$ cat src/rtl/store_buffer.sv
`default_nettype none
// store_buffer: in-order write-back store buffer with youngest-wins byte forwarding to loads.
// Rev 1.0 | optional feature macro STORE_BUF_COALESCE_EN (merge into youngest non-head entry).
module store_buffer #(
  parameter int DEPTH  = 4,
  parameter int ADDR_W = 32,
  parameter int DATA_W = 32
) (
  input  logic                         clk_i,
  input  logic                         rst_ni,
  input  logic                         st_valid_i,
  output logic                         st_ready_o,
  input  logic [ADDR_W-1:0]            st_addr_i,
  input  logic [DATA_W-1:0]            st_data_i,
  input  logic [DATA_W/8-1:0]          st_be_i,
  input  logic [ADDR_W-1:0]            ld_addr_i,
  output logic                         ld_hit_o,
  output logic                         ld_partial_o,
  output logic [DATA_W-1:0]            ld_data_o,
  input  logic                         drain_req_i,
  output logic                         mem_req_valid_o,
  input  logic                         mem_req_ready_i,
  output logic [ADDR_W-1:0]            mem_req_addr_o,
  output logic [DATA_W-1:0]            mem_req_data_o,
  output logic [DATA_W/8-1:0]          mem_req_be_o,
  output logic                         empty_o,
  output logic [$clog2(DEPTH+1)-1:0]   count_o
);

  localparam int BE_W  = DATA_W / 8;
  localparam int PTR_W = $clog2(DEPTH);
  localparam logic [ADDR_W-1:0] ADDR_MASK = ~ADDR_W'(BE_W - 1);

  logic [ADDR_W-1:0] addr_q [DEPTH];
  logic [DATA_W-1:0] data_q [DEPTH];
  logic [BE_W-1:0]   be_q   [DEPTH];

  logic [PTR_W:0]    head_q, head_d, tail_q, tail_d, count;
  logic [PTR_W-1:0]  head_idx, tail_idx;
  logic              full, coal, push, pop;
  logic [ADDR_W-1:0] st_waddr, ld_waddr;

  assign head_idx = head_q[PTR_W-1:0];
  assign tail_idx = tail_q[PTR_W-1:0];
  // Extra wrap bit makes the pointer difference the exact occupancy (DEPTH is a power of two).
  assign count    = tail_q - head_q;
  assign full     = (count == (PTR_W+1)'(DEPTH));
  assign st_waddr = st_addr_i & ADDR_MASK;
  assign ld_waddr = ld_addr_i & ADDR_MASK;

`ifdef STORE_BUF_COALESCE_EN
  logic [PTR_W-1:0] young_idx;
  assign young_idx  = tail_idx - PTR_W'(1);
  // The head may be mid-handshake, so merging is only allowed into a non-head youngest entry.
  assign coal       = (count >= (PTR_W+1)'(2)) && (addr_q[young_idx] == st_waddr);
  assign st_ready_o = !drain_req_i && (!full || coal);
`else
  assign coal       = 1'b0;
  assign st_ready_o = !drain_req_i && !full;
`endif

  assign push   = st_valid_i && st_ready_o;
  assign pop    = mem_req_valid_o && mem_req_ready_i;
  assign head_d = head_q + (PTR_W+1)'(pop);
  assign tail_d = tail_q + (PTR_W+1)'(push && !coal);

  always_ff @(posedge clk_i or negedge rst_ni) begin
    if (!rst_ni) begin
      head_q <= '0;
      tail_q <= '0;
      for (int i = 0; i < DEPTH; i++) begin
        addr_q[i] <= '0;
        data_q[i] <= '0;
        be_q[i]   <= '0;
      end
    end else begin
      head_q <= head_d;
      tail_q <= tail_d;
      if (push && !coal) begin
        addr_q[tail_idx] <= st_waddr;
        data_q[tail_idx] <= st_data_i;
        be_q[tail_idx]   <= st_be_i;
      end
`ifdef STORE_BUF_COALESCE_EN
      if (push && coal) begin
        be_q[young_idx] <= be_q[young_idx] | st_be_i;
        for (int b = 0; b < BE_W; b++) begin
          if (st_be_i[b]) data_q[young_idx][8*b +: 8] <= st_data_i[8*b +: 8];
        end
      end
`endif
    end
  end

  assign mem_req_valid_o = (count != '0);
  assign empty_o         = (count == '0);
  assign count_o         = count;
  assign mem_req_addr_o  = addr_q[head_idx];
  assign mem_req_data_o  = data_q[head_idx];
  assign mem_req_be_o    = be_q[head_idx];

  logic [BE_W-1:0]   fwd_be;
  logic [DATA_W-1:0] fwd_data;

  // Walk entries oldest to youngest in logical order so later stores overwrite earlier bytes.
  always_comb begin
    fwd_be   = '0;
    fwd_data = '0;
    for (int i = 0; i < DEPTH; i++) begin
      logic [PTR_W-1:0] idx;
      idx = head_idx + PTR_W'(i);
      if (((PTR_W+1)'(i) < count) && (addr_q[idx] == ld_waddr)) begin
        fwd_be = fwd_be | be_q[idx];
        for (int b = 0; b < BE_W; b++) begin
          if (be_q[idx][b]) fwd_data[8*b +: 8] = data_q[idx][8*b +: 8];
        end
      end
    end
  end

  assign ld_hit_o     = &fwd_be;
  assign ld_partial_o = (|fwd_be) && !(&fwd_be);
  assign ld_data_o    = ld_hit_o ? fwd_data : '0;

endmodule
`default_nettype wire

$ cat config.mk
export PLATFORM = ihp-sg13g2
export DESIGN_NAME = store_buffer
export DESIGN_NICKNAME = d
export VERILOG_FILES = /design/src/rtl/store_buffer.sv
export SDC_FILE = /design/constraint.sdc
export NUM_CORES = 1
export LEC_CHECK = 0
export ABC_AREA = 1
export BUFFER_PORTS_ARGS = -buffer_cell sg13g2_buf_1
export CORE_MARGIN = 24
export CORE_UTILIZATION = 60
export CTS_CLUSTER_DIAMETER = 200
export DETAILED_ROUTE_END_ITERATION = 10
export GPL_ROUTABILITY_DRIVEN = 1
export PLACE_DENSITY = 0.79
export SKIP_LAST_GASP = 1
export SYNTH_ARGS = -nofsm -noshare
export SYNTH_HDL_FRONTEND = slang
export SYNTH_SLANG_ARGS = --single-unit
$ cat constraint.sdc
create_clock -name clk_i -period 2 [get_ports clk_i]
set_input_delay 0.1 -clock clk_i [delete_from_list [all_inputs] [get_ports clk_i]]
set_output_delay 0.1 -clock clk_i [all_outputs]
set_load 0.005 [all_outputs]
==> reports/summary.txt, run 1 <==
status: complete, but fails checks
failing checks: negative setup slack
DR vias: 23700
Int Power: 21.8 mW
Metal4 WL: 8130 um
final setup vio count: 34
switching share of power: 0.399
CTS Sinks: 270
Yosys reg bits: 270
reg2reg end: data_q[35]$_DFFE_PN0P_
Max Freq: 0.374 GHz
minimum clock period: 2.67 ns
share of cells above drive strength 1: 0.142
Clk pwr share: 0.135
Peak VDD IR: 59800 uV
clock-pin slew on the worst setup and hold paths: 0.03 ns
r2r setup slk: 0.16 ns
fin cells: 3897
sequential element share of the synthesized area: 0.340
CORE AREA: 0.0635 mm2
WHS: 0.0375 ns
Worst Setup Start Kind: register
ANT nets after route: 0
Syn Std Cell Area: 0.0389 mm2
effective utilization at floorplan: 0.613
Clk Tree Root Cell: buf_8
max_cap viols: 0
grt ovf: 0
Hold Path End: data_q[117]$_DFFE_PN0P_
kind of critical path: reg2out
mean routed wirelength per cell: 25.2 um
WHS Path Cells: 3
power density cells: 778 mW/mm2
TritonCTS Buffers: 43
Metal2 WL: 47900 um
area share of the leading cell type in the synthesized netlist: 0.340
TritonCTS clock tree: built
Die Ht: 303 um
register share of total power: 0.327
number of remaining DRC errors: 0
crit-path max cell delay: 0.22 ns
Ports: 213
RSZ-0062 raised after global routing: true
worst slew pin tran: 0.262 ns
Comb pwr share: 0.539
Cell Rows: 66
crit share post-route: 1.34
Final Hold Viols: 0
Fin Clk Skew: 0.0179 ns
Tot GR Track Use: 0.133
CP Cell Sequence: xor2_1 -> buf_8 -> buf_8 -> buf_8 -> nand2_2 -> nand2_1 -> xnor2_1 -> nand2_1 -> nor2_2 -> nand2_1 -> nor2_2 -> nand3_1 -> nand2_1 -> nor2_2 -> nor2_2 -> buf_8 -> buf_8 -> nand3_1 -> nor2_2 -> buf_2
CTS max path bufs: 3
Slew headroom: 0.896
Avg Inst Size Synth: 12.1 um2
Post-Route WL: 98200 um
YS warnings: 1
pins over their fanout limit: 0
hold crit path type: in2reg
1st-pass router iterations: 6
Syn-to-layout area delta: 19.8%
RR Startpoint: head_q[1]$_DFF_PN0_
R2R depth: 15
routability cong.: 0.540
synth top area cells: dfrbpq_1 34%, nand2_1 21%, o21ai_1 11%
HP Start: st_data_i[21]
Switch Pwr: 14.5 mW
vias in the first global route: 21900
Die Wd: 303 um
Via-to-Cell Ratio: 6.08
Metal3 wire len: 42100 um
worst-path maximum fanout: 6
Synth cell types: 24
initial antenna violation count: 1
Slowest cell on crit path: dfrbpq_2
PortBufs: 206
Die ar.: 0.0916 mm2
num tapcells: 0
dpl hpwl: 79600 um
deepest level of the CTS H-tree: 3
Max Slew Vio Count: 0
Final nets: 3997
Skew-Pair Late Insertion Delay: 0.32 ns
placed cells: 3794
cell count after synthesis: 3223
CP required: 1.90 ns
CP endpoint kind: output pin
worst setup margin: -0.673 ns
DRT iter0 DRCs: 1780
antenna cell count: 0
largest net degree at the start of global routing: 9
leakage power: 1380 nW
Yosys top cell by area: dfrbpq_1
WP data arrival: 2.57 ns
first-pass GRT wire length: 149000 um
-- routing by layer --
| metal | share of wire | vias to the layer above | global-route usage |
|---|---|---|---|
| Metal4 | 0.083 | 23 | 0.0115 |
| Metal1 | - | 11700 | - |
| Metal2 | 0.49 | 10700 | 0.328 |
| Metal3 | 0.43 | 1256 | 0.207 |
| Metal5 | 0.0011 | - | 0 |
-- worst max path at each step --
stage | slack (ns) | from | depth (start not counted) | end
after CTS | -0.63 | head_q[0]$_DFF_PN0_ | 21 | ld_data_o[10]
after floorplan | 0.15 | head_q[0]$_DFF_PN0_ | 21 | ld_data_o[10]
final | -0.67 | head_q[0]$_DFF_PN0_ | 20 | ld_data_o[10]
after detailed placement | -0.56 | head_q[0]$_DFF_PN0_ | 21 | ld_data_o[24]
after global placement | -0.32 | head_q[0]$_DFF_PN0_ | 21 | ld_data_o[24]
after global routing | -0.84 | head_q[0]$_DFF_PN0_ | 23 | ld_data_o[13]
-- Yosys cell counts --
cell type  number
buf_4          47
o21ai_1       471
nand2_1      1102
inv_2          15
nor2_1        155
xnor2_1        99
nand2b_1        1
dfrbpq_1      270
buf_8          37
a21oi_1       168
nor2b_1        34
inv_4           1
tielo           1
nand2_2        77
buf_1          72
nand3_1       225
inv_1         303
buf_16         23
xor2_1          6
nor3_1          4
and2_1          2
nor2_2         58
buf_2          51
inv_8           1
-- logic make-up (layout without fill, tap and decap cells) --
logic type	after synthesis	in the layout	share of synthesized area
simple gates	1658	1658	0.334
compound gates	639	639	0.149
buf+inv	550	1223	0.138
flops	270	270	0.340
xor+xnor	105	105	0.0391
other cells	1	2	0.000186
-- power by group through the flow --
stage,Sequential [mW],Combinational [mW],Clock [mW]
finish,11.9,19.5,4.89
global route,12.0,21.4,5.10
CTS,11.8,18.6,4.90
detailed placement,11.8,17.8,0
global placement,11.8,17.0,0
floorplan,11.4,12.8,0
-- what timing repair did --
action	in CTS	in global routing
gates cloned	0	0
setup endpoints to repair	313	287
hold buffers	22	0
hold endpoints to repair	49	0
pin swaps	65	62
resized for setup	141	79
setup buffers	17	15
-- state kept, by name, summed over array words and instances (netlist names) --
name,flops
head_q,3
data_q,128
tail_q,3
addr_q,120
be_q,16
-- area by class of cell --
cell class | instances | area, um2
Multi-Input combinational cell | 2402 | 20600
Fill cell | 3013 | 16800
Sequential cell | 270 | 13200
Timing Repair Buffer | 853 | 9000
Clock buffer | 49 | 2030
Inverter | 320 | 1790
Tie cell | 2 | 14.5
Clock inverter | 1 | 7.26
-- cells in the final DEF, fill, tap and decap left out --
cell,instances
dfrbpq_2,2
nor3_2,3
buf_2,108
a21oi_1,162
nand3_1,225
buf_8,99
nand2_1,1058
nand2_2,121
and2_1,2
a21oi_2,6
o21ai_1,471
nand2b_1,1
inv_2,16
nor2_2,72
tielo,2
inv_1,303
dlygate4sd3_1,22
nor2_1,141
inv_8,1
buf_1,550
buf_16,51
dfrbpq_1,268
xor2_1,6
inv_4,1
buf_4,72
nor3_1,1
nor2b_1,34
xnor2_1,99
-- stage by stage --
stage | worst slack (ns) | area [um2] | util | power (mW) | TNS (ns)
after floorplan | 0.151 | 38900 | - | 24.2 | 0
after global placement | -0.318 | 43000 | 0.677 | 28.7 | -10.56
after detailed placement | -0.556 | 43000 | 0.677 | 29.6 | -37.99
after CTS | -0.628 | 46100 | 0.727 | 35.3 | -20.49
after global routing | -0.843 | 46700 | 0.735 | 38.5 | -27.61
final | -0.673 | 46700 | 0.735 | 36.3 | -21.70
-- critical path: cells and delay by family, from the launching register on --
kind	cells	cell delay, ns
flip-flops	1	0.22
buffers and inverters	6	0.58
AND/OR/NAND/NOR	12	1.08
XOR/XNOR	2	0.40
Power figures use the tool's default switching activity.
==> inputs of run 2 (changes only) <==
--- a/config.mk
+++ b/config.mk
@@ -7,6 +7,7 @@
 export LEC_CHECK = 0
 export ABC_AREA = 1
 export BUFFER_PORTS_ARGS = -buffer_cell sg13g2_buf_1
+export CORE_ASPECT_RATIO = 1.5
 export CORE_MARGIN = 24
 export CORE_UTILIZATION = 60
 export CTS_CLUSTER_DIAMETER = 200
==> run 2 against run 1 <==
The run still ends with negative setup slack unresolved. First-iteration DRC count grew 23%. Global-route usage grew 0.60 points. Clock-buffer cell count did not move. Sequential share of layout area shrank 0.071 points. Non-clock buffer count down 12. Critical path depth up 2. Sequential power about the same. Via count rose by 2.3%. Combinational power hardly changed. Critical endpoint is now ld_data_o[17]. Largest power group unchanged. Highest routed layer unchanged.
==> reports/summary.txt, run 2 (synthesized netlist as in run 1, its figures left out) <==
power density cells: 783 mW/mm2 (+0.71%)
WP data arrival: 2.61 ns (+0.04 ns)
Largest delay share family, worst path: simple AND/OR/NAND/NOR gates
Filler Cell Count: 2969 (-1.5%)
first-pass GRT wire length: 150000 um (+1.1%)
initial antenna violation count: 0 (-1)
DR vias: 24300 (+2.3%)
worst path bufs/invs: 9 (+3)
PortBufs: 206 (unchanged)
status: complete, but fails checks
CP endpoint kind: output pin
commonest non-fill, non-tap cell in the layout: nand2_1
RSZ-0062 raised after global routing: true
most frequent cells in the layout: 1048 x nand2_1, 541 x buf_1, 471 x o21ai_1, 301 x inv_1, 268 x dfrbpq_1
Ports: 213 (unchanged)
share of cells above drive strength 1: 0.149 (+0.00687)
Cell Rows: 81 (+23%)
Tot GR Track Use: 0.139 (+0.00597)
r2r setup slk: -0.03 ns (-0.19 ns)
CORE AREA: 0.0636 mm2 (+0.27%)
worst slew pin tran: 0.283 ns (+0.0215 ns)
CTS max path bufs: 3 (unchanged)
routability cong.: 0.554 (+2.5%)
Die Wd: 256 um (-15%)
leakage power: 1400 nW (+1.2%)
dpl hpwl: 80400 um (+1.0%)
Metal4 WL: 11400 um (+40%)
minimum clock period: 2.71 ns (+0.0325 ns)
kind of critical path: reg2out
CP required: 1.90 ns (about the same)
hold crit path type: in2reg
failing checks: negative setup slack
Worst Setup Start Kind: register
max_cap viols: 0 (unchanged)
1st-pass router iterations: 5 (-1)
Final nets: 3985 (-0.30%)
Via-to-Cell Ratio: 6.24 (+2.6%)
Fin Clk Skew: 0.00510 ns (-0.0128 ns)
Sequential cell area: 0.0132 mm2 (unchanged)
worst setup margin: -0.705 ns (-0.0325 ns)
Die Ht: 360 um (+19%)
multi-input logic area: 0.0206 mm2 (about the same)
vias in the first global route: 21900 (-0.22%)
pre-CTS setup slack: -0.678 ns (-0.123 ns)
clock-pin slew on the worst setup and hold paths: 0.02 ns (about the same)
ANT nets after route: 0 (unchanged)
pins over their fanout limit: 0 (unchanged)
Metal2 WL: 48600 um (+1.6%)
Skew-Pair Late Insertion Delay: 0.27 ns (-0.05 ns)
mean routed wirelength per cell: 25.7 um (+2.2%)
Top reg by flops: data_q
effective utilization at floorplan: 0.612 (-0.00163)
Max Slew Vio Count: 0 (unchanged)
CP most frequent cell: nor2_2
worst-path maximum fanout: 8 (+2)
num tapcells: 0 (unchanged)
Peak VDD IR: 27000 uV (-55%)
grt ovf: 0 (unchanged)
DRT iter0 DRCs: 2190 (+23%)
final setup vio count: 40 (+18%)
deepest level of the CTS H-tree: 3 (unchanged)
Metal3 wire len: 39800 um (-5.4%)
Clk Tree Root Cell: buf_16
hold buffers post-CTS: 0 (-100%)
final setup TNS: -22.47 ns (-0.768 ns)
largest net degree at the start of global routing: 9 (unchanged)
CP Cell Sequence: buf_8 -> buf_16 -> buf_8 -> buf_8 -> buf_1 -> nand2_1 -> nand2_1 -> inv_1 -> o21ai_1 -> xnor2_1 -> nor2_2 -> nand2_1 -> nor2_2 -> nand3_1 -> nand2_1 -> nor2_2 -> nor2_2 -> buf_2 -> buf_8 -> nand3_1 -> nor2_2 -> buf_1
number of remaining DRC errors: 0 (unchanged)
Slew headroom: 0.887 (-0.00857)
crit share post-route: 1.35 (+0.0163)
Power Total: 36.6 mW (+0.96%)
Syn-to-layout area delta: 20.1%
Post-Route WL: 100000 um (+1.9%)
CTS Sinks: 270 (unchanged)
crit-path max cell delay: 0.20 ns (-0.02 ns)
antenna cell count: 0 (unchanged)
top flop regs: data_q: 128 flops, addr_q: 120 flops, be_q: 16 flops
TritonCTS Buffers: 43 (unchanged)
Final Hold Viols: 0 (unchanged)
TritonCTS clock tree: built
max reg flops: 128 (unchanged)
Max Freq: 0.370 GHz (-1.2%)
Die ar.: 0.0921 mm2 (+0.55%)
Slowest cell on crit path: dfrbpq_2
==> run 2: cell types whose count changed in the layout (fill, tap and decap cells not counted), sizes merged <==
cell / change
buf: +10
dlygate4sd3: -22
==> run 2: path summary, 6_finish.rpt <==
check	cells after the start	endpoint	start
max in group asynchronous	4	data_q[20]$_DFFE_PN0P_	rst_ni
worst max-delay path	22	ld_data_o[17]	head_q[0]$_DFF_PN0_
worst min register to register	2	data_q[127]$_DFFE_PN0P_	data_q[127]$_DFFE_PN0P_
worst max register to register	15	data_q[66]$_DFFE_PN0P_	head_q[0]$_DFF_PN0_
min in group asynchronous	2	data_q[36]$_DFFE_PN0P_	rst_ni
worst min-delay path	3	addr_q[13]$_DFFE_PN0P_	st_addr_i[13]
==> run 2: cell type report <==
type | count | area share
multi-input cells | 2402 | 0.440
clock buffers | 49 | 0.0475
tie cells | 2 | 0.000310
flip-flops and latches | 270 | 0.283
repair buffers | 841 | 0.190
inverters | 320 | 0.0389
clock inverters | 1 | 0.000155
==> run 2: per-stage QoR <==
stage / utilization / instance area (um2) / hold WS [ns] / cells
floorplan: - / 38900 / 0.197 / 3224
global placement: 0.683 / 43500 / 0.277 / 3803
detailed placement: 0.683 / 43500 / 0.280 / 3804
CTS: 0.728 / 46300 / 0.0177 / 3869
global route: 0.735 / 46800 / 0.0266 / 3885
finish: 0.735 / 46800 / 0.0584 / 3885
==> run 2: worst min-delay path, cell delays in order <==
cell	delay (ns)
buf_1	0.05
inv_1	0.07
o21ai_1	0.07
==> run 2: power breakdown <==
group / switching [mW] / internal [mW] / total, mW
logic: 11.7 / 7.86 / 19.5
registers: 1.20 / 10.6 / 11.8
clock network: 1.74 / 3.56 / 5.31
==> run 2: timing repair <==
| action | CTS | global route |
|---|---|---|
| setup buffers | 15 | 18 |
| resized for setup | 108 | 83 |
| pin swaps | 37 | 64 |
| cloned | 0 | 0 |
| setup endpoints to repair | 258 | 283 |
| hold endpoints to repair | 0 | 0 |
==> run 2: metal layers <==
| metal | track usage | part of all wire | up-vias |
|---|---|---|---|
| Metal4 | 0.0153 | 0.11 | 16 |
| Metal5 | 0 | 0.0015 | - |
| Metal2 | 0.366 | 0.49 | 11000 |
| Metal1 | - | - | 11700 |
| Metal3 | 0.196 | 0.40 | 1587 |
